This run uses the IHP SG13G2 PDK with a modified .lib file. The gates' delay, capacitance and power values were changed, so the results differ from those of the original IHP SG13G2. The other PDK files (.lef, .gds, wire RC) are unchanged.

<file path="config.mk">
export PLATFORM = ihp-sg13g2
export DESIGN_NAME = debounce_scan_ctrl
export DESIGN_NICKNAME = d
export VERILOG_FILES = /design/src/rtl/debounce_scan_ctrl.sv
export SDC_FILE = /design/constraint.sdc
export NUM_CORES = 1
export LEC_CHECK = 0
export ABC_CLOCK_PERIOD_IN_PS = 3900
export BUFFER_PORTS_ARGS = -buffer_cell sg13g2_buf_2
export CAP_MARGIN = 20
export CORE_MARGIN = 20
export CORE_UTILIZATION = 53
export DETAILED_ROUTE_END_ITERATION = 10
export LIB_FILES = /design/modified/sg13g2_stdcell_typ_1p20V_25C.lib
export PLACE_DENSITY = 0.85
export SLEW_MARGIN = 20
export SYNTH_ARGS = -nofsm -noshare
export SYNTH_HDL_FRONTEND = slang
export SYNTH_SLANG_ARGS = --single-unit
</file>
<file path="constraint.sdc">
create_clock -name clk -period 3.9 [get_ports clk]
set_input_delay 0.39 -clock clk [delete_from_list [all_inputs] [get_ports clk]]
set_output_delay 0.39 -clock clk [all_outputs]
set_load 0.03 [all_outputs]
</file>
<file path="src/rtl/debounce_scan_ctrl.sv">
// debounce_scan_ctrl
//   Time-multiplexed switch debouncer. A prescaler produces a sample tick
//   every TICK_DIV clocks. On each tick the controller visits the N_CH
//   synchronised switch inputs in order, one per clock. For each input it
//   updates a shared-style per-channel stability counter. When an input has
//   differed from its debounced level for STABLE_CNT consecutive scans, the
//   level flips. Each level change is offered as an event through a
//   one-entry valid/ready holding register.
// Ports
//   clk          system clock, rising edge
//   reset        asynchronous, active-low reset
//   sw_in        raw switch inputs (asynchronous to clk)
//   sw_level     debounced switch levels
//   evt_valid    event pending in the holding register
//   evt_ready    consumer accepts the event when evt_valid && evt_ready
//   evt_ch       channel index of the pending event
//   evt_press    1 = level rose (press), 0 = level fell (release)
//   overflow     sticky flag: an event was dropped because the holder was full
//   clr_overflow synchronous clear of overflow (a same-cycle set wins)
module debounce_scan_ctrl #(
  parameter int unsigned N_CH       = 4,
  parameter int unsigned TICK_DIV   = 1000,
  parameter int unsigned STABLE_CNT = 10,
  parameter int unsigned CW         = 8
) (
  input  logic                    clk,
  input  logic                    reset,
  input  logic [N_CH-1:0]         sw_in,
  output logic [N_CH-1:0]         sw_level,
  output logic                    evt_valid,
  input  logic                    evt_ready,
  output logic [$clog2(N_CH)-1:0] evt_ch,
  output logic                    evt_press,
  output logic                    overflow,
  input  logic                    clr_overflow
);

  localparam int unsigned IW = $clog2(N_CH);
  localparam int unsigned PW = $clog2(TICK_DIV);

  typedef enum logic {
    IDLE = 1'b0,
    SCAN = 1'b1
  } state_e;

  state_e          state_q, state_d;
  logic [N_CH-1:0] sync1_q, sync1_d;
  logic [N_CH-1:0] sync2_q, sync2_d;
  logic [PW-1:0]   presc_q, presc_d;
  logic [IW-1:0]   idx_q, idx_d;
  logic [CW-1:0]   cnt_q [N_CH];
  logic [CW-1:0]   cnt_d [N_CH];
  logic [N_CH-1:0] level_q, level_d;
  logic            evt_valid_q, evt_valid_d;
  logic [IW-1:0]   evt_ch_q, evt_ch_d;
  logic            evt_press_q, evt_press_d;
  logic            overflow_q, overflow_d;

  logic            tick;
  logic            new_evt;
  logic            new_press;
  logic            accept;
  logic [CW:0]     cnt_inc;

  always_comb begin
    sync1_d   = sw_in;
    sync2_d   = sync1_q;

    tick      = (presc_q == PW'(TICK_DIV - 1));
    presc_d   = tick ? '0 : presc_q + 1'b1;

    state_d   = state_q;
    idx_d     = idx_q;
    cnt_d     = cnt_q;
    level_d   = level_q;
    new_evt   = 1'b0;
    new_press = 1'b0;
    cnt_inc   = '0;

    case (state_q)
      IDLE: begin
        if (tick) begin
          state_d = SCAN;
          idx_d   = '0;
        end
      end
      SCAN: begin
        // One extra bit so the +1 compare cannot wrap for any STABLE_CNT.
        cnt_inc = {1'b0, cnt_q[idx_q]} + 1'b1;
        if (sync2_q[idx_q] == level_q[idx_q]) begin
          cnt_d[idx_q] = '0;
        end else if (cnt_inc == (CW+1)'(STABLE_CNT)) begin
          level_d[idx_q] = ~level_q[idx_q];
          cnt_d[idx_q]   = '0;
          new_evt        = 1'b1;
          new_press      = ~level_q[idx_q];
        end else begin
          cnt_d[idx_q] = cnt_inc[CW-1:0];
        end
        if (idx_q == IW'(N_CH - 1)) begin
          state_d = IDLE;
        end else begin
          idx_d = idx_q + 1'b1;
        end
      end
      default: state_d = IDLE;
    endcase
  end

  // Holding register: a slot freed by this cycle's handshake can take the
  // new event on the same edge, so back-to-back events never overflow.
  always_comb begin
    accept      = evt_valid_q & evt_ready;
    evt_valid_d = evt_valid_q;
    evt_ch_d    = evt_ch_q;
    evt_press_d = evt_press_q;
    overflow_d  = overflow_q;

    if (clr_overflow) begin
      overflow_d = 1'b0;
    end

    if (new_evt) begin
      if (!evt_valid_q || accept) begin
        evt_valid_d = 1'b1;
        evt_ch_d    = idx_q;
        evt_press_d = new_press;
      end else begin
        overflow_d = 1'b1;
      end
    end else if (accept) begin
      evt_valid_d = 1'b0;
    end
  end

  always_ff @(posedge clk or negedge reset) begin
    if (!reset) begin
      state_q     <= IDLE;
      sync1_q     <= '0;
      sync2_q     <= '0;
      presc_q     <= '0;
      idx_q       <= '0;
      for (int unsigned i = 0; i < N_CH; i++) begin
        cnt_q[i] <= '0;
      end
      level_q     <= '0;
      evt_valid_q <= 1'b0;
      evt_ch_q    <= '0;
      evt_press_q <= 1'b0;
      overflow_q  <= 1'b0;
    end else begin
      state_q     <= state_d;
      sync1_q     <= sync1_d;
      sync2_q     <= sync2_d;
      presc_q     <= presc_d;
      idx_q       <= idx_d;
      cnt_q       <= cnt_d;
      level_q     <= level_d;
      evt_valid_q <= evt_valid_d;
      evt_ch_q    <= evt_ch_d;
      evt_press_q <= evt_press_d;
      overflow_q  <= overflow_d;
    end
  end

  assign sw_level  = level_q;
  assign evt_valid = evt_valid_q;
  assign evt_ch    = evt_ch_q;
  assign evt_press = evt_press_q;
  assign overflow  = overflow_q;

endmodule

</file>
<file path="ihp-sg13g2_excerpts/config.mk">
# From ihp-sg13g2/config.mk (excerpt)
# The design's config.mk overrides what is set with ?=.
export DONT_USE_CELLS += \
sg13g2_lgcp_1 \
sg13g2_sighold \
sg13g2_slgcp_1 \
sg13g2_dfrbp_2
export MIN_ROUTING_LAYER    ?= Metal2
export MAX_ROUTING_LAYER    ?= Metal5
</file>
<file path="ihp-sg13g2_excerpts/tech.lef">
# From ihp-sg13g2/lef/sg13g2_tech.lef (excerpt)
LAYER Metal2
  TYPE ROUTING ;
  DIRECTION VERTICAL ;
  PITCH 0.48 ;
  WIDTH 0.20 ;
END Metal2
LAYER Metal3
  TYPE ROUTING ;
  DIRECTION HORIZONTAL ;
  PITCH 0.42 ;
  WIDTH 0.20 ;
END Metal3
LAYER Metal4
  TYPE ROUTING ;
  DIRECTION VERTICAL ;
  PITCH 0.48 ;
  WIDTH 0.20 ;
END Metal4
LAYER Metal5
  TYPE ROUTING ;
  DIRECTION HORIZONTAL ;
  PITCH 0.42 ;
  WIDTH 0.20 ;
END Metal5
# From ihp-sg13g2/lef/sg13g2_stdcell.lef (excerpt)
SITE CoreSite
  CLASS CORE ;
  SIZE 0.48 BY 3.78 ;
END CoreSite
</file>
<file path="ihp-sg13g2_excerpts/setRC.tcl">
# From ihp-sg13g2/setRC.tcl (excerpt)
# Resistance in kohm and capacitance in pF, per um of wire. Final timing uses extracted values instead.
set_layer_rc -layer Metal2 -resistance 2.53519E-03 -capacitance 1.69121E-04
set_layer_rc -layer Metal3 -resistance 1.54329E-03 -capacitance 1.82832E-04
set_layer_rc -layer Metal4 -resistance 6.31424E-04 -capacitance 1.66454E-04
set_layer_rc -layer Metal5 -resistance 6.84051E-04 -capacitance 8.57431E-05
set_wire_rc -signal -resistance 2.07259E-03 -capacitance 1.73072E-04
set_wire_rc -clock -resistance 2.48603E-03 -capacitance 1.44812E-04
</file>
<file path="ihp-sg13g2_excerpts/modified/cells.lib">
/* modified .lib: these are not the original PDK's values */
/* Excerpt of the modified library that the flow read. Cells: for some kinds of gate, the type with
   the most instances after synthesis (run 1). It also covers part of the worst setup path after
   layout (run 1). Delay tables are given for some arcs of that path, cut to the rows and columns
   near its slews and loads. Of an arc's conditions, only those that set its delay on the path are
   kept. The other tables are samples, cut to their first index points. Other cells, attributes and
   tables are omitted. */
/* /design/modified/sg13g2_stdcell_typ_1p20V_25C.lib (modified) */
library (sg13g2_stdcell_typ_1p20V_25C) {
  delay_model : table_lookup;
  capacitive_load_unit (1,pf);
  leakage_power_unit : "1pW";
  time_unit : "1ns";
  voltage_unit : "1V";
  nom_voltage : 1.2;
  power_lut_template (POWER_7x7ds1) {
    variable_1 : input_transition_time;
    variable_2 : total_output_net_capacitance;
  }
  lu_table_template (TIMING_DELAY_7x7ds1) {
    variable_1 : input_net_transition;
    variable_2 : total_output_net_capacitance;
  }
  power_lut_template (passive_POWER_7x1ds1) {
    variable_1 : input_transition_time;
  }
  cell (sg13g2_a21oi_1) {
    area : 9.072;
    cell_leakage_power : 114.477;
    pin (Y) {
      direction : "output";
      function : "!((A1*A2)+B1)";
      timing () {
        related_pin : "A1";
        timing_sense : negative_unate;
        timing_type : combinational;
        cell_rise (TIMING_DELAY_7x7ds1) {
          index_1 ("0.0186, 0.0966, 0.174");
          index_2 ("0.001, 0.0234");
          values ( \
            "0.0487866, 0.185851", \
            "0.0755537, 0.219608", \
            "0.0902061, 0.24799" \
          );
        }
      }
    }
    pin (A1) {
      direction : "input";
      capacitance : 0.00274267;
    }
    pin (A2) {
      direction : "input";
      capacitance : 0.00277504;
    }
    pin (B1) {
      direction : "input";
      capacitance : 0.00261924;
    }
  }
  cell (sg13g2_and4_1) {
    area : 14.5152;
    cell_leakage_power : 305.337;
    pin (X) {
      direction : "output";
      function : "(A*B*C*D)";
      timing () {
        related_pin : "C";
        timing_sense : positive_unate;
        timing_type : combinational;
        cell_rise (TIMING_DELAY_7x7ds1) {
          index_1 ("0.0966, 0.174, 0.3294");
          index_2 ("0.001, 0.0234, 0.039");
          values ( \
            "0.178744, 0.269763, 0.319292", \
            "0.202261, 0.294532, 0.344195", \
            "0.239289, 0.335002, 0.385049" \
          );
        }
      }
      timing () {
        related_pin : "D";
        timing_sense : positive_unate;
        timing_type : combinational;
        cell_rise (TIMING_DELAY_7x7ds1) {
          index_1 ("0.0966, 0.174");
          index_2 ("0.0234, 0.039, 0.0648");
          values ( \
            "0.273424, 0.32291, 0.401961", \
            "0.29694, 0.346414, 0.425508" \
          );
        }
      }
    }
    pin (A) {
      direction : "input";
      capacitance : 0.00199061;
    }
    pin (B) {
      direction : "input";
      capacitance : 0.00209646;
    }
    pin (C) {
      direction : "input";
      capacitance : 0.0020926;
    }
    pin (D) {
      direction : "input";
      capacitance : 0.00209929;
    }
  }
  cell (sg13g2_buf_1) {
    area : 7.2576;
    cell_leakage_power : 129.071;
    pin (X) {
      direction : "output";
      function : "A";
      timing () {
        related_pin : "A";
        timing_sense : positive_unate;
        timing_type : combinational;
        cell_rise (TIMING_DELAY_7x7ds1) {
          index_1 ("0.174, 0.3294");
          index_2 ("0.039, 0.0648");
          values ( \
            "0.222917, 0.29773", \
            "0.256033, 0.330509" \
          );
        }
      }
    }
    pin (A) {
      direction : "input";
      capacitance : 0.00174281;
    }
  }
  cell (sg13g2_dfrbpq_1) {
    area : 48.9888;
    cell_leakage_power : 612.619;
    pin (Q) {
      direction : "output";
      function : "IQ";
      timing () {
        related_pin : "CLK";
        timing_sense : non_unate;
        timing_type : rising_edge;
        cell_rise (TIMING_DELAY_7x7ds1) {
          index_1 ("0.0186, 0.0966");
          index_2 ("0.039, 0.0648");
          values ( \
            "0.294008, 0.373784", \
            "0.336479, 0.415857" \
          );
        }
      }
    }
    pin (CLK) {
      direction : "input";
      capacitance : 0.00293586;
      internal_power () {
        rise_power (passive_POWER_7x1ds1) {
          index_1 ("0.0186, 0.0966, 0.174");
          values ( \
            "0.0154655, 0.0149247, 0.0149617" \
          );
        }
      }
    }
    pin (D) {
      direction : "input";
      capacitance : 0.0015048;
    }
    pin (RESET_B) {
      direction : "input";
      capacitance : 0.00539186;
    }
    ff (IQ,IQN) {
      clear : "RESET_B'";
      clocked_on : "CLK";
      next_state : "D";
    }
  }
  cell (sg13g2_inv_1) {
    area : 5.4432;
    cell_leakage_power : 80.0141;
    pin (Y) {
      direction : "output";
      function : "!(A)";
      timing () {
        related_pin : "A";
        timing_sense : negative_unate;
        timing_type : combinational;
        cell_rise (TIMING_DELAY_7x7ds1) {
          index_1 ("0.0186, 0.0966");
          index_2 ("0.001, 0.0234, 0.039");
          values ( \
            "0.0150122, 0.0619747, 0.09354", \
            "0.0290784, 0.0929867, 0.12581" \
          );
        }
      }
    }
    pin (A) {
      direction : "input";
      capacitance : 0.00243733;
    }
  }
  cell (sg13g2_mux2_1) {
    area : 18.144;
    pin (X) {
      direction : "output";
      function : "(!S*A0)+(S*A1)";
      timing () {
        related_pin : "S";
        timing_sense : negative_unate;
        timing_type : combinational;
        when : "(A0 * !A1)";
        cell_fall (TIMING_DELAY_7x7ds1) {
          index_1 ("0.0186, 0.0966, 0.174");
          index_2 ("0.001, 0.0234");
          values ( \
            "0.151082, 0.223106", \
            "0.187471, 0.259417", \
            "0.21066, 0.282477" \
          );
        }
      }
    }
    pin (A0) {
      direction : "input";
      capacitance : 0.00239127;
    }
    pin (A1) {
      direction : "input";
      capacitance : 0.00248076;
    }
    pin (S) {
      direction : "input";
      capacitance : 0.00434327;
    }
  }
  cell (sg13g2_mux4_1) {
    area : 38.1024;
    cell_leakage_power : 585.869;
    pin (X) {
      direction : "output";
      function : "(A0*(!S0*!S1))+(A1*(S0*!S1))+(A2*(!S0*S1))+(A3*(S0*S1))";
      timing () {
        related_pin : "S0";
        timing_sense : negative_unate;
        timing_type : combinational;
        when : "(A2 * !A3 * S1)";
        cell_fall (TIMING_DELAY_7x7ds1) {
          index_1 ("0.174, 0.3294, 0.6408");
          index_2 ("0.001, 0.0234");
          values ( \
            "0.283057, 0.371036", \
            "0.323564, 0.411335", \
            "0.384082, 0.472145" \
          );
        }
      }
      internal_power () {
        related_pin : "S1";
        rise_power (POWER_7x7ds1) {
          index_1 ("0.0186, 0.0966");
          index_2 ("0.001, 0.0234, 0.039");
          values ( \
            "0.00810575, 0.00843188, 0.00848169", \
            "0.00842556, 0.00882057, 0.00884652" \
          );
        }
      }
    }
    pin (A0) {
      direction : "input";
      capacitance : 0.00239286;
    }
    pin (A1) {
      direction : "input";
      capacitance : 0.00237338;
    }
    pin (A2) {
      direction : "input";
      capacitance : 0.0023917;
    }
    pin (A3) {
      direction : "input";
      capacitance : 0.00244482;
    }
    pin (S0) {
      direction : "input";
      capacitance : 0.00709395;
    }
    pin (S1) {
      direction : "input";
      capacitance : 0.00431552;
    }
  }
  cell (sg13g2_nand2_1) {
    area : 7.2576;
    cell_leakage_power : 90.1826;
    pin (Y) {
      direction : "output";
      function : "!(A*B)";
      timing () {
        related_pin : "A";
        timing_sense : negative_unate;
        timing_type : combinational;
        cell_rise (TIMING_DELAY_7x7ds1) {
          index_1 ("0.0186, 0.0966");
          index_2 ("0.001, 0.0234");
          values ( \
            "0.0204462, 0.0781743", \
            "0.039335, 0.116562" \
          );
        }
      }
    }
    pin (A) {
      direction : "input";
      capacitance : 0.00334768;
    }
    pin (B) {
      direction : "input";
      capacitance : 0.00345462;
    }
  }
  cell (sg13g2_nor2_1) {
    area : 7.2576;
    cell_leakage_power : 127.702;
    pin (Y) {
      direction : "output";
      function : "!(A+B)";
    }
    pin (A) {
      direction : "input";
      capacitance : 0.00234132;
    }
    pin (B) {
      direction : "input";
      capacitance : 0.00224768;
    }
  }
  cell (sg13g2_nor2b_1) {
    area : 9.072;
    pin (Y) {
      direction : "output";
      function : "!(A+!B_N)";
      timing () {
        related_pin : "A";
        timing_sense : negative_unate;
        timing_type : combinational;
        cell_rise (TIMING_DELAY_7x7ds1) {
          index_1 ("0.0966, 0.174");
          index_2 ("0.001, 0.0234, 0.039");
          values ( \
            "0.0471858, 0.164722, 0.237851", \
            "0.0571992, 0.19181, 0.266092" \
          );
        }
      }
    }
    pin (A) {
      direction : "input";
      capacitance : 0.00225108;
    }
    pin (B_N) {
      direction : "input";
      capacitance : 0.00174477;
    }
  }
  cell (sg13g2_o21ai_1) {
    area : 9.072;
    cell_leakage_power : 141.837;
    pin (Y) {
      direction : "output";
      function : "!((A1+A2)*B1)";
      timing () {
        related_pin : "A1";
        timing_sense : negative_unate;
        timing_type : combinational;
        cell_rise (TIMING_DELAY_7x7ds1) {
          index_1 ("0.0186, 0.0966");
          index_2 ("0.001, 0.0234");
          values ( \
            "0.0601573, 0.201264", \
            "0.0858135, 0.230429" \
          );
        }
      }
      internal_power () {
        related_pin : "B1";
        rise_power (POWER_7x7ds1) {
          index_1 ("0.0186, 0.0966");
          index_2 ("0.001, 0.0234");
          values ( \
            "0.00302075, 0.00393678", \
            "0.00274719, 0.00351578" \
          );
        }
      }
    }
    pin (A1) {
      direction : "input";
      capacitance : 0.00300068;
    }
    pin (A2) {
      direction : "input";
      capacitance : 0.00297313;
    }
    pin (B1) {
      direction : "input";
      capacitance : 0.00285657;
    }
  }
  cell (sg13g2_or2_1) {
    area : 9.072;
    cell_leakage_power : 140.172;
    pin (X) {
      direction : "output";
      function : "(A+B)";
      timing () {
        related_pin : "A";
        timing_sense : positive_unate;
        timing_type : combinational;
        cell_rise (TIMING_DELAY_7x7ds1) {
          index_1 ("0.0186, 0.0966, 0.174");
          index_2 ("0.001, 0.0234, 0.039");
          values ( \
            "0.0349474, 0.0758514, 0.10278", \
            "0.0579888, 0.0992174, 0.126179", \
            "0.0728481, 0.114616, 0.141552" \
          );
        }
      }
    }
    pin (A) {
      direction : "input";
      capacitance : 0.00286375;
    }
    pin (B) {
      direction : "input";
      capacitance : 0.00266466;
    }
  }
  cell (sg13g2_xnor2_1) {
    area : 14.5152;
    cell_leakage_power : 368.11;
    pin (Y) {
      direction : "output";
      function : "!(A^B)";
      timing () {
        related_pin : "A";
        timing_sense : non_unate;
        timing_type : combinational;
        cell_rise (TIMING_DELAY_7x7ds1) {
          index_1 ("0.0186, 0.0966, 0.174");
          index_2 ("0.001, 0.0234, 0.039");
          values ( \
            "0.0359014, 0.123034, 0.182389", \
            "0.0540789, 0.144265, 0.20386", \
            "0.0653712, 0.162602, 0.222712" \
          );
        }
      }
    }
    pin (A) {
      direction : "input";
      capacitance : 0.00517205;
    }
    pin (B) {
      direction : "input";
      capacitance : 0.00468125;
    }
  }
}
</file>
The following results are with the modified .lib, not the original.
Word level (Yosys, flattened, before mapping). Index checks and enable logic that the tools add are counted.

Register bits after elaboration: 62. Bits in latches: 0. Bits in writable memories: 0. Memory bits (read-only): 0. Input port bits: 8. Output and inout port bits: 9. Logic and storage cells: 78. Memories: 0.

Add/subtract/negate cells: 3. Multipliers: 0. Divide/modulo/power cells: 0. Magnitude comparators: 4. Equality and inequality tests: 7. Shift-type cells: 0. Mux-type cells: 34. Bitwise operators: 7. Reductions and logical operators: 9.

Operator list (number): $mux W32 (2); $and A32 B32 Y32 (1); $bwmux W32 (1); $not A32 Y32 (1); $mux W8 (3); $mux W1 (17); $bmux W8 S2 (1); $demux W8 S2 (1); $add A10 B1 Y10 const B (1); $eq A10 B10 Y1 const B (1); $mux W10 (1); $add A8 B1 Y9 const B (1); $eq A9 B4 Y1 const B (1); $reduce_and A2 Y1 (3); $bmux W1 S2 (2); $bwmux W4 (1); $mux W2 (2); $ne A2 B2 Y1 const B (2); $pmux W2 S2 (1); $ge A3 B3 Y1 const B (1); $lt A2 B3 Y1 const B (1); $lt A3 B1 Y1 const B (1); $not A1 Y1 (3); $not A2 Y3 (1); other kinds (13) (14).

Logic depth before layout (Yosys ltp). Gate-level depths: netlist (run 1).

Depth in word-level cells: 11. Gate-level depth with buffers: 8. Gate-level depth less buffers: 5.

Least setup slack after synthesis (run 1). Ideal clock, no wire load.

Path type: register -> register. From: reg idx_q[1]. To: reg evt_ch_q[0], in the netlist evt_ch[0]. Setup time: 0.137 ns. Arrival: 1.378 ns. Data required time: 3.763 ns. Slack: 2.384 ns. Cell stages (with the launch flop): 8. Path buffers: 2. Clock period less this slack: 1.516 ns. Cells stage by stage: dfrbpq_1 buf_16 mux4_1 nor4_2 and4_1 buf_8 and4_1 mux2_1.

Longest elaborated chain between the ends: 10. Elaborated cells on any way between the ends: 15. Those cells by class: add/sub: 1; eq/ne: 2; mux: 10; bitwise: 1; reduce/logical: 1.

RTL lines: from (decl) (line 50) `logic [IW-1:0] idx_q, idx_d;`; from (signal assigned) (line 156) `idx_q <= idx_d;`; $not A2 Y3 (not written as such) (line 89) `cnt_inc = {1'b0, cnt_q[idx_q]} + 1'b1;`; $bmux W8 S2 (line 89); $mux W8 (not written as such) (2 in series) (line 89); $add A8 B1 Y9 (line 89); $eq A9 B4 Y1 (line 92) `end else if (cnt_inc == (CW+1)'(STABLE_CNT)) begin`; $mux W1 (line 92); $mux W1 (*) (line 90) `if (sync2_q[idx_q] == level_q[idx_q]) begin`; $mux W1 (*) (line 80) `case (state_q)`; $reduce_and A2 Y1 (no source line) (*); to (signal assigned) (line 160) `evt_ch_q <= evt_ch_d;`; to (decl) (line 55) `logic [IW-1:0] evt_ch_q, evt_ch_d;`.

Mark *: on every way between the ends. The rest lies on a longest branch, timed or not. The select of a mux whose other input is x is not followed. A chain may end at the register's enable or synchronous reset.

Worst setup path in the final report (run 1).
From: reg idx_q[1]. To: reg evt_ch_q[1], in the netlist evt_ch[1].

Longest elaborated chain between the ends: 10. Elaborated cells on any way between the ends: 15. Those cells by class: add/sub: 1; eq/ne: 2; mux: 10; bitwise: 1; reduce/logical: 1.

RTL lines (line): $not A2 Y3 (not written as such) (89); $bmux W8 S2 (89); $mux W8 (not written as such) (2 in series) (89); $add A8 B1 Y9 (89); $eq A9 B4 Y1 (92); $mux W1 (92); $mux W1 (90); $mux W1 (80); $reduce_and A2 Y1 (no source line).

Parallel ways exist; a longest one is shown, timed or not. The select of a mux whose other input is x is not followed.

Use of the excerpt's cells after synthesis (run 1).
Cells by type: dfrbpq_1 (number 62, total area 3037.3 um^2); nand2_1 (number 42, total area 304.8 um^2); o21ai_1 (number 40, total area 362.9 um^2); nor2_1 (number 14, total area 101.6 um^2); mux4_1 (number 10, total area 381.0 um^2); a21oi_1 (number 10, total area 90.7 um^2); xnor2_1 (number 9, total area 130.6 um^2); inv_1 (number 9, total area 49.0 um^2); nor2b_1 (number 6, total area 54.4 um^2); buf_1 (number 6, total area 43.5 um^2); mux2_1 (number 5, total area 90.7 um^2); and4_1 (number 3, total area 43.5 um^2); or2_1 (number 3, total area 27.2 um^2); types not in the excerpt (14) (number 43, total area 498.9 um^2); total (number 262, total area 5216.4 um^2).

Slew, load and delay along the final worst setup path (run 1). With extracted wires. A load is pins plus wire; the timer also models wire resistance, so a delay can differ from the table's value at that load.

Path type: register -> register. Launch clock arrival: 0.3098 ns.

Arc by arc: dfrbpq_1 (arc CLK->Q, edges rise->rise, input wire delay 0.0000 ns, slew at the input 0.0307 ns, load 0.0455 pF, arc delay 0.3201 ns, output arrival 0.6299 ns); buf_1 (arc A->X, edges rise->rise, input wire delay 0.0002 ns, slew at the input 0.2098 ns, load 0.0451 pF, arc delay 0.2477 ns, output arrival 0.8779 ns); buf_1 (arc A->X, edges rise->rise, input wire delay 0.0005 ns, slew at the input 0.1966 ns, load 0.0524 pF, arc delay 0.2661 ns, output arrival 1.1445 ns); mux4_1 (arc S0->X, edges rise->fall, input wire delay 0.0009 ns, slew at the input 0.2271 ns, load 0.0233 pF, arc delay 0.3843 ns, output arrival 1.5297 ns); nor2b_1 (arc A->Y, edges fall->rise, input wire delay 0.0002 ns, slew at the input 0.1091 ns, load 0.0124 pF, arc delay 0.1100 ns, output arrival 1.6398 ns); and4_1 (arc D->X, edges rise->rise, input wire delay 0.0001 ns, slew at the input 0.1035 ns, load 0.0263 pF, arc delay 0.2846 ns, output arrival 1.9246 ns); and4_1 (arc C->X, edges rise->rise, input wire delay 0.0004 ns, slew at the input 0.1372 ns, load 0.0108 pF, arc delay 0.2313 ns, output arrival 2.1563 ns); mux2_1 (arc S->X, edges rise->fall, input wire delay 0.0001 ns, slew at the input 0.0739 ns, load 0.0023 pF, arc delay 0.1809 ns, output arrival 2.3373 ns).

Arrival: 2.3373 ns. Data required time: 4.0848 ns. Slack: 1.7475 ns.

The following results are with the modified .lib, not the original.
==> impl_metrics.py, run 1 <==
metrics = {
    "run_status": {
        "status": "complete, but fails checks",
        "violations": "fanout limit",
    },
    "timing": {
        "relSlewSlack_pct": 87.57,
        "tightest_slew_ps": 311.7,
        "slew_violations": 0,
        "rsz0062_at_grt": "false",
        "drv_fanout": 1,
        "clock_skew_ps": 3.962,
        "post-route-period-util_pct": 55.19,
        "fin_tns_setup_ps": 0,
        "hold_viol_final": 0,
        "period_minus_slack_ps": 2153,
        "setup_viol": 0,
        "clock.fmax_ghz": 0.4646,
    },
    "final_layout": {
        "drive_gt1_share_pct": 11.84,
        "syn_to_final_growth_pct": 10.50,
        "antennaDiodeCount": 0,
        "fin_cells": 304,
        "fillers": 462,
        "final_cell_mix": "dfrbpq_1 (62), nand2_1 (42), o21ai_1 (40)",
        "final_area_sq_mm": 0.005764,
        "nNetsFinal": 312,
        "final_common_cell": "dfrbpq_1",
        "post-route-util_pct": 61.69,
    },
    "clock_network": {
        "ctsHoldBuffers": 0,
        "clock_path_buffers": 2,
        "ctsResizeCount": 0,
        "cts_tree": "built",
        "cts_setup_buffers": 0,
        "clk_pin_slew_ps": 30,
        "cts_root_buf": "buf_4",
        "numCtsBuffers": 17,
        "clock_sink_count": 62,
        "htreeDepth": 4,
        "clkLatencyLatePin_ps": 310,
    },
    "global_route": {
        "grt_pass1_vias": 2075,
        "grt_max_degree": 17,
        "grt_pass1_wl_um": 12920,
        "grtUsageTotal_pct": 5.950,
        "grt_antenna_before_repair": 0,
        "grt_overflow": 0,
    },
    "critical_path": {
        "required_ps": 4080,
        "cp-end-kind": "flip-flop",
        "crit_path_start": "idx_q[1]$_DFFE_PN0P_",
        "slowest_delay_ps": 380,
        "start_kind": "flip-flop",
        "timing.rr.end": "evt_ch[1]$_DFFE_PN0P_",
        "crit_path_cell_trace": "buf_1, buf_1, mux4_1, nor2b_1, and4_1, and4_1, mux2_1",
        "rr_startpoint": "idx_q[1]$_DFFE_PN0P_",
        "critical_path_buf_inv_count": 2,
        "critPathArrivalTime_ps": 2340,
        "critical-path-slowest-cell": "mux4_1",
        "critical_path_class": "reg2reg",
        "rrSetupSlack_ps": 1750,
        "critPathTopFamily": "simple AND/OR/NAND/NOR gates",
        "reg2regPathDepth": 7,
        "worstPathMaxFanout": 8,
    },
    "synthesis": {
        "ys.flop_type": "dfrbpq_1",
        "synthSimpleGateAreaFrac_pct": 15.65,
        "synth_fp_nets": 270,
        "ys_ff_latch": 62,
        "yosysWarnings": 1,
        "syn_area_per_cell_sq_um": 19.91,
        "synth-xor-area-share_pct": 3.617,
        "synth_comb_area_leader": "simple AND/OR/NAND/NOR gates",
        "synthCells": 262,
        "synth_compound_area_share_pct": 9.391,
        "ys_seq_area_share_pct": 58.23,
        "syn_area_sq_mm": 0.005216,
        "synth_top_cell_by_area": "dfrbpq_1",
        "synthMuxAreaShare_pct": 9.044,
        "synth.top_cell.area_share_pct": 58.23,
        "yosys-top-cells-area": "dfrbpq_1 (58%), mux4_1 (7.3%), o21ai_1 (7.0%), nand2_1 (5.8%), xnor2_1 (2.5%)",
        "ys_types": 27,
    },
    "die": {
        "die_y_um": 139.2,
        "start_util_pct": 55.83,
        "die_area_sq_mm": 0.01938,
        "num_rows": 25,
        "taps": 0,
        "io_pins": 17,
        "core_area_sq_mm": 0.009344,
        "die_w_um": 139.2,
    },
    "drt": {
        "totalWireLength_um": 7925,
        "viasPerCell": 6.717,
        "drtIter0Drc": 136,
        "wire_per_inst_um": 26.07,
        "first_pass_iters": 4,
        "ant_nets": 0,
        "drc": 0,
        "vias": 2042,
    },
    "placed_design": {
        "placed_area_sq_mm": 0.005343,
        "place.detailed.hpwl_um": 5930,
        "io_buffers": 16,
        "post-place-cells": 285,
        "gp_congestion": 0.4941,
    },
    "power_and_ir_drop": {
        "peakVddDrop_mv": 4.225,
        "p_leak_uw": 0.3234,
        "powerDensity_mw_per_mm2": 310.8,
    },
    "min_path": {
        "whs_path_depth": 1,
        "hp-start": "sw_in[1]",
        "min_path_type": "in2reg",
        "worstHoldEndpoint": "sync1_q[1]$_DFF_PN0_",
    },
    "flow_run": {
        "cap_violations": 0,
    },
}
## final cells by class
| cell class | instances | area, sq um | share of cell area (%) |
|---|---|---|---|
| multi-input combinational | 178 | 1967 | 34.12 |
| sequential | 62 | 3037 | 52.69 |
| inverter | 9 | 48.99 | 0.8499 |
| timing repair buffer | 36 | 290.3 | 5.036 |
| clock buffer | 19 | 420.9 | 7.302 |
## logic make-up (layout without fill, tap and decap cells)
group	Yosys count	after routing
buffers and inverters	22	64
muxes	15	15
DFF	62	62
xor gates and xnor gates	13	13
AOI/OAI and AO/OA	53	53
and+or+nand+nor	97	97
## state kept, by name (all words and copies together) (netlist names)
signal / count
cnt_q: 32
evt_ch: 2
evt_press: 1
evt_valid: 1
idx_q: 2
overflow: 1
presc_q: 10
state_q: 1
sw_level: 4
sync1_q: 4
sync2_q: 4
## cell usage after synthesis (all sizes together) (6+ instances only)
| cell type | instances |
|---|---|
| buf | 13 |
| inv | 9 |
| nand2 | 42 |
| o21ai | 40 |
| nor2b | 6 |
| nand2b | 11 |
| nand3 | 11 |
| xnor2 | 9 |
| a21oi | 10 |
| mux4 | 10 |
| nor2 | 14 |
| dfrbpq | 62 |
## per-layer routing
metal / wire (um) / global-route usage (%) / vias up / share of wire, %
Metal5: 0 / 0 / - / 0
Metal4: 346 / 0.2646 / 0 / 4.4
Metal3: 3504 / 9.583 / 61 / 44
Metal2: 4074 / 14.60 / 939 / 51
Metal1: - / - / 1042 / -
## stage by stage
stage | power, uW | hold WS, ps | setup WS, ps
floorplan | 1215 | 204.7 | 2384
global placement | 1228 | 205.0 | 1872
detailed placement | 1228 | 205.4 | 1798
CTS | 1798 | 159.4 | 1799
global route | 1824 | 141.0 | 1695
finish | 1792 | 171.1 | 1747
## worst max-delay path by stage
stage / endpoint / slack (ps) / cells past startpoint
4_1_cts: evt_ch[1]$_DFFE_PN0P_ / 1800 / 7
6_report: evt_ch[1]$_DFFE_PN0P_ / 1750 / 7
5_1_grt: evt_ch[1]$_DFFE_PN0P_ / 1690 / 7
2_1_floorplan: evt_ch[0]$_DFFE_PN0P_ / 2380 / 7
3_3_place_gp: evt_ch[1]$_DFFE_PN0P_ / 1870 / 7
3_5_place_dp: evt_ch[1]$_DFFE_PN0P_ / 1800 / 7
## report_power, final
| part | internal, uW | switching, uW | total, uW |
|---|---|---|---|
| sequential | 1200 | 0.578 | 1200 |
| clock | 413 | 161 | 575 |
| combinational | 6.04 | 10.7 | 16.7 |
| total | 1620 | 173 | 1790 |
No activity file was read; power rests on OpenSTA's default activity.
==> run 2: changes to the inputs <==
Settings changed: ABC_AREA set to 1, ABC_CLOCK_PERIOD_IN_PS 3900 to 2000, PLACE_DENSITY 0.85 to 0.83.
Clock period 3.9 ns to 2 ns, I/O delays scaled along.
The following results are with the modified .lib, not the original.
==> impl_metrics.py, run 2 <==
metrics = {
    "run_status": {
        "status": "complete, but fails checks",
        "violations": "fanout limit",
    },
    "clock_network": {
        "htreeDepth": 4,
        "cts_setup_buffers": 0,
        "clk_pin_slew_ps": 30,
        "clkLatencyLatePin_ps": 320,
        "cts_root_buf": "buf_4",
        "cts_tree": "built",
        "clock_sink_count": 62,
        "numCtsBuffers": 17,
        "clock_path_buffers": 2,
    },
    "final_layout": {
        "regMostFlops": "cnt_q",
        "final_area_sq_mm": 0.007443,
        "fillers": 684,
        "final_cell_mix": "nor2_1 (152), nor2b_1 (69), inv_1 (65)",
        "antennaDiodeCount": 0,
        "nNetsFinal": 584,
        "syn_to_final_growth_pct": 7.919,
        "reg.largest.list": "cnt_q x32, presc_q x10",
        "drive_gt1_share_pct": 11.28,
        "fin_cells": 576,
        "final_common_cell": "nor2_1",
        "post-route-util_pct": 59.68,
        "largest_register_ffs": 32,
    },
    "critical_path": {
        "reg2regPathDepth": 18,
        "start_kind": "flip-flop",
        "required_ps": 2180,
        "slowest_delay_ps": 270,
        "worstPathMaxFanout": 8,
        "crit_path_cell_trace": "inv_4, nor2_2, buf_2, inv_1, nor2_1, nor2_1, nand2_2, nand3_1, nor3_2, xnor2_1, nand2_1, nor2_2, buf_2, nor3_1, nor2_1, buf_2, nor2_1, nor2_1",
        "critical-path-slowest-cell": "dfrbpq_2",
        "cp-end-kind": "flip-flop",
        "critPathArrivalTime_ps": 2020,
        "critical_path_class": "reg2reg",
        "cpMostUsedCell": "nor2_1",
    },
    "power_and_ir_drop": {
        "pwr-share-seq_pct": 66.3,
        "intPower_uw": 3164,
        "powerDensity_mw_per_mm2": 474.3,
        "p_leak_uw": 0.4457,
        "p_total_uw": 3530,
        "peakVddDrop_mv": 9.621,
        "comb_power_share_pct": 1.4,
        "sw_frac_of_total_pct": 10.36,
        "clock_power_share_pct": 32.4,
        "switching_power_uw": 365.8,
    },
    "synthesis": {
        "yosysWarnings": 1,
        "ys_top_cells_by_count": "nor2_1 (152), nor2b_1 (69), inv_1 (65)",
        "synthCells": 527,
        "synth_comb_area_leader": "simple AND/OR/NAND/NOR gates",
        "ys_types": 29,
        "syn_area_per_cell_sq_um": 13.09,
        "synth_top_cell_by_area": "dfrbpq_1",
        "synth.top_cell.area_share_pct": 44.04,
        "ys_seq_area_share_pct": 44.04,
        "synthMuxAreaShare_pct": 0,
        "synth-xor-area-share_pct": 1.684,
        "yosysMostFrequentCell": "nor2_1",
        "yosys-top-cells-area": "dfrbpq_1 (44%), nor2_1 (16%), nor2b_1 (9.1%), nand2_1 (5.6%), inv_1 (5.1%)",
        "synth_compound_area_share_pct": 3.127,
        "synthSimpleGateAreaFrac_pct": 40.68,
        "ys.flop_type": "dfrbpq_1",
        "synth_fp_nets": 535,
        "syn_area_sq_mm": 0.006897,
        "ys_ff_latch": 62,
    },
    "drt": {
        "first_pass_iters": 4,
        "vias": 3332,
        "viasPerCell": 5.785,
        "drc": 0,
        "wl_metal3_um": 5114,
        "totalWireLength_um": 11740,
        "routed-wl-metal4_um": 483,
        "wire_per_inst_um": 20.38,
        "drtIter0Drc": 162,
        "wl_metal2_um": 6122,
        "ant_nets": 0,
    },
    "global_route": {
        "grt_antenna_before_repair": 0,
        "grt_overflow": 0,
        "grt_pass1_vias": 3215,
        "grt_max_degree": 17,
        "grtUsageTotal_pct": 7.112,
        "grt_pass1_wl_um": 19490,
    },
    "flow_run": {
        "cap_violations": 0,
    },
    "timing": {
        "rsz0062_at_grt": "false",
        "clock.fmax_ghz": 0.5432,
        "relSlewSlack_pct": 89.09,
        "fin_tns_setup_ps": 0,
        "hold_viol_final": 0,
        "post-route-period-util_pct": 92.04,
        "setup_viol": 0,
        "period_minus_slack_ps": 1841,
        "clock_skew_ps": 14.92,
        "slew_violations": 0,
        "drv_fanout": 1,
        "tightest_slew_ps": 273.6,
    },
    "placed_design": {
        "gp_congestion": 0.4899,
        "placed_area_sq_mm": 0.006949,
        "io_buffers": 16,
        "post-place-cells": 553,
        "place.detailed.hpwl_um": 9089,
    },
    "die": {
        "num_rows": 29,
        "taps": 0,
        "die_y_um": 154.1,
        "die_area_sq_mm": 0.02374,
        "core_area_sq_mm": 0.01247,
        "io_pins": 17,
        "start_util_pct": 55.30,
        "die_w_um": 154.1,
    },
    "min_path": {
        "min_path_type": "in2reg",
        "whs_path_depth": 2,
    },
}
[run 2: area by class of cell]
class | count | area [sq um] | area share, %
Clock buffer | 19 | 420.9 | 5.656
Inverter | 69 | 386.5 | 5.193
Multi-Input combinational cell | 373 | 3137 | 42.15
Sequential cell | 62 | 3041 | 40.86
Timing Repair Buffer | 53 | 457.2 | 6.143
[run 2: cells by family after synthesis]
family / Yosys count
simple gates: 343
buf+inv: 92
flops: 62
compound gates: 22
xor+xnor: 8
[run 2: stage by stage]
step | hold slack (ps) | setup slack [ps]
after detailed placement | 205.4 | 96.05
after CTS | 19.07 | 84.01
after global placement | 205.2 | 220.7
after floorplan | 204.7 | 495.2
after global routing | 23.96 | 40.74
final | 36.84 | 159.2
[run 2: layer usage]
layer,vias up,global-route usage [%],part of all wire (%)
Metal1,1743,-,-
Metal2,1487,18.26,52
Metal3,98,11.06,44
Metal4,4,0,4.1
Metal5,-,0,0.15
[run 2: power groups by stage]
stage	Combinational [uW]	Sequential, uW	Clock (uW)
3_3_place_gp	41.6	2360	0
4_1_cts	48.0	2340	1160
2_1_floorplan	15.9	2360	0
3_5_place_dp	42.1	2360	0
6_report	47.7	2340	1140
5_1_grt	52.1	2340	1210
[run 2: worst paths after layout]
path	from	to	slack [ps]
setup / recovery	idx_q[0]$_DFFE_PN0P_	cnt_q[20]$_DFFE_PN0P_	160
hold / removal	clr_overflow	overflow$_DFF_PN0_	40
setup reg to reg	idx_q[0]$_DFFE_PN0P_	cnt_q[20]$_DFFE_PN0P_	160
hold reg to reg	sync1_q[2]$_DFF_PN0_	sync2_q[2]$_DFF_PN0_	220
max in group asynchronous	reset	cnt_q[0]$_DFFE_PN0P_	1290
min in group asynchronous	reset	sync1_q[2]$_DFF_PN0_	150
[run 2: repair_timing]
| item | CTS | global route |
|---|---|---|
| gates resized for setup | 0 | 4 |
| hold buffers | 4 | 0 |
| hold endpoints to repair | 4 | 0 |
| endpoints found under the setup margin | 0 | 12 |
[run 2: worst max-delay path: cells and delay by family (launching register included)]
family        cells  cell delay, ps
buf+inv           5             530
flops             1             270
simple gates     12             810
xor+xnor          1             110
==> run 3: changes to the inputs <==
Settings changed: ABC_AREA 1 to not set, GPL_TIMING_DRIVEN set to 0, PLACE_DENSITY 0.83 to 0.85.
The following results are with the modified .lib, not the original.
==> impl_metrics.py, run 3 (same netlist as run 1, synthesis figures left out) <==
metrics = {
    "flow_run": {
        "cap_violations": 0,
    },
    "die": {
        "num_rows": 25,
        "start_util_pct": 55.83,
        "die_w_um": 139.2,
        "die_area_sq_mm": 0.01938,
        "core_area_sq_mm": 0.009344,
        "die_y_um": 139.2,
        "taps": 0,
        "io_pins": 17,
    },
    "run_status": {
        "violations": "fanout limit",
        "status": "complete, but fails checks",
    },
    "power_and_ir_drop": {
        "p_total_uw": 3507,
        "p_leak_uw": 0.3148,
        "peakVddDrop_mv": 3.345,
        "powerDensity_mw_per_mm2": 580.6,
    },
    "timing": {
        "clock_skew_ps": 3.821,
        "rsz0062_at_grt": "false",
        "fin_ws_ps": 150.5,
        "period_minus_slack_ps": 1849,
        "post-route-period-util_pct": 92.47,
        "relSlewSlack_pct": 86.20,
        "setup_viol": 0,
        "tightest_slew_ps": 345.9,
        "hold_viol_final": 0,
        "slew_violations": 0,
        "drv_fanout": 1,
        "clock.fmax_ghz": 0.5407,
    },
    "critical_path": {
        "critPathArrivalTime_ps": 2030,
        "cp-end-kind": "flip-flop",
        "reg2regPathDepth": 9,
        "worstPathMaxFanout": 8,
        "critical_path_class": "reg2reg",
        "required_ps": 2180,
        "start_kind": "flip-flop",
    },
    "drt": {
        "wl_metal3_um": 3553,
        "wire_per_inst_um": 26.59,
        "first_pass_iters": 4,
        "routed-wl-metal4_um": 202,
        "drc": 0,
        "wl_metal2_um": 4853,
        "totalWireLength_um": 8614,
        "ant_nets": 0,
        "vias": 2136,
        "viasPerCell": 6.593,
        "drtIter0Drc": 136,
    },
    "placed_design": {
        "placed_area_sq_mm": 0.005499,
        "place.detailed.hpwl_um": 6235,
        "gp_congestion": 0.4948,
        "pre_cts_slack_ps": -236.8,
        "io_buffers": 16,
    },
    "final_layout": {
        "syn_to_final_growth_pct": 15.79,
        "reg.largest.list": "cnt_q x32, presc_q x10",
        "fillers": 425,
        "nNetsFinal": 332,
        "final_common_cell": "dfrbpq_1",
        "largest_register_ffs": 32,
        "final_cell_mix": "dfrbpq_1 (62), nand2_1 (40), o21ai_1 (40)",
        "antennaDiodeCount": 0,
        "final_area_sq_mm": 0.006040,
        "drive_gt1_share_pct": 16.05,
        "regMostFlops": "cnt_q",
    },
    "global_route": {
        "grt_antenna_before_repair": 0,
        "grtUsageTotal_pct": 6.360,
        "grt_pass1_wl_um": 13730,
        "grt_overflow": 0,
        "grt_max_degree": 17,
        "grt_pass1_vias": 2189,
    },
    "clock_network": {
        "clock_path_buffers": 2,
        "cts_root_buf": "buf_4",
        "clkLatencyLatePin_ps": 310,
        "clk_pin_slew_ps": 30,
        "cts_tree": "built",
        "htreeDepth": 4,
        "clock_sink_count": 62,
        "numCtsBuffers": 17,
    },
    "min_path": {
        "whs_path_depth": 3,
        "min_path_type": "in2reg",
    },
}
[run 3: changes by cell type in the layout (fill, tap and decap cells not counted), sizes merged, moves of 6 or more]
cell / previous run / this run
a22oi: 7 / 1
o21ai: 7 / 40
mux4: 0 / 10
nor3: 32 / 1
nor2b: 70 / 6
inv: 69 / 9
nor2: 166 / 14
nand2b: 0 / 11
nand2: 56 / 42
[run 3: path summary, 6_finish.rpt]
path,from,to,slack [ps]
setup / recovery,idx_q[1]$_DFFE_PN0P_,evt_ch[0]$_DFFE_PN0P_,150
hold / removal,clr_overflow,overflow$_DFF_PN0_,90
setup reg to reg,idx_q[1]$_DFFE_PN0P_,evt_ch[0]$_DFFE_PN0P_,150
hold reg to reg,sync1_q[1]$_DFF_PN0_,sync2_q[1]$_DFF_PN0_,210
max in group asynchronous,reset,cnt_q[5]$_DFFE_PN0P_,1130
min in group asynchronous,reset,presc_q[9]$_DFF_PN0_,260
[run 3: worst max-delay path, cell delays in order (launching register included)]
cell and delay, ps:
dfrbpq_1 220, buf_16 90, buf_4 150, buf_4 140, buf_2 140, mux4_1 300
and4_1 210, buf_8 90, and4_1 190, mux2_1 180
[run 3: final cells by class]
| type | count | area [sq um] | share of cell area (%) |
|---|---|---|---|
| Inverter | 9 | 48.99 | 0.8111 |
| Buffer | 13 | 163.3 | 2.704 |
| Clock buffer | 19 | 420.9 | 6.969 |
| Sequential cell | 62 | 3037 | 50.29 |
| Multi-Input combinational cell | 178 | 1974 | 32.68 |
| Timing Repair Buffer | 43 | 395.5 | 6.549 |
[run 3: repair_timing]
item / in CTS / in global routing
gates resized for setup: 3 / 3
hold buffers: 4 / 0
setup buffers: 4 / 0
setup endpoints to repair: 41 / 31
hold endpoints to repair: 4 / 0
cloned: 0 / 0
[run 3: power breakdown]
| group | switching [uW] | internal (uW) |
|---|---|---|
| registers | 1.04 | 2340 |
| logic | 23.3 | 18.0 |
| clock network | 320 | 805 |
| total | 344 | 3160 |
[run 3: per-stage QoR]
| stage | std cells | util [%] | setup TNS [ps] | hold WS, ps |
|---|---|---|---|---|
| 6_report | 324 | 64.64 | 0 | 91.55 |
| 5_1_grt | 324 | 64.64 | 0 | 76.76 |
| 4_1_cts | 324 | 64.52 | 0 | 78.32 |
| 3_5_place_dp | 297 | 58.85 | -6795 | 205.4 |
| 3_3_place_gp | 278 | 57.38 | 0 | 205.8 |
| 2_1_floorplan | 262 | - | 0 | 204.7 |
[run 3: layer usage]
metal	track usage, %	up-vias	share of wire (%)
Metal5	0	-	0.046
Metal3	9.620	48	41
Metal2	16.71	994	56
Metal4	0	2	2.3
Metal1	-	1092	-
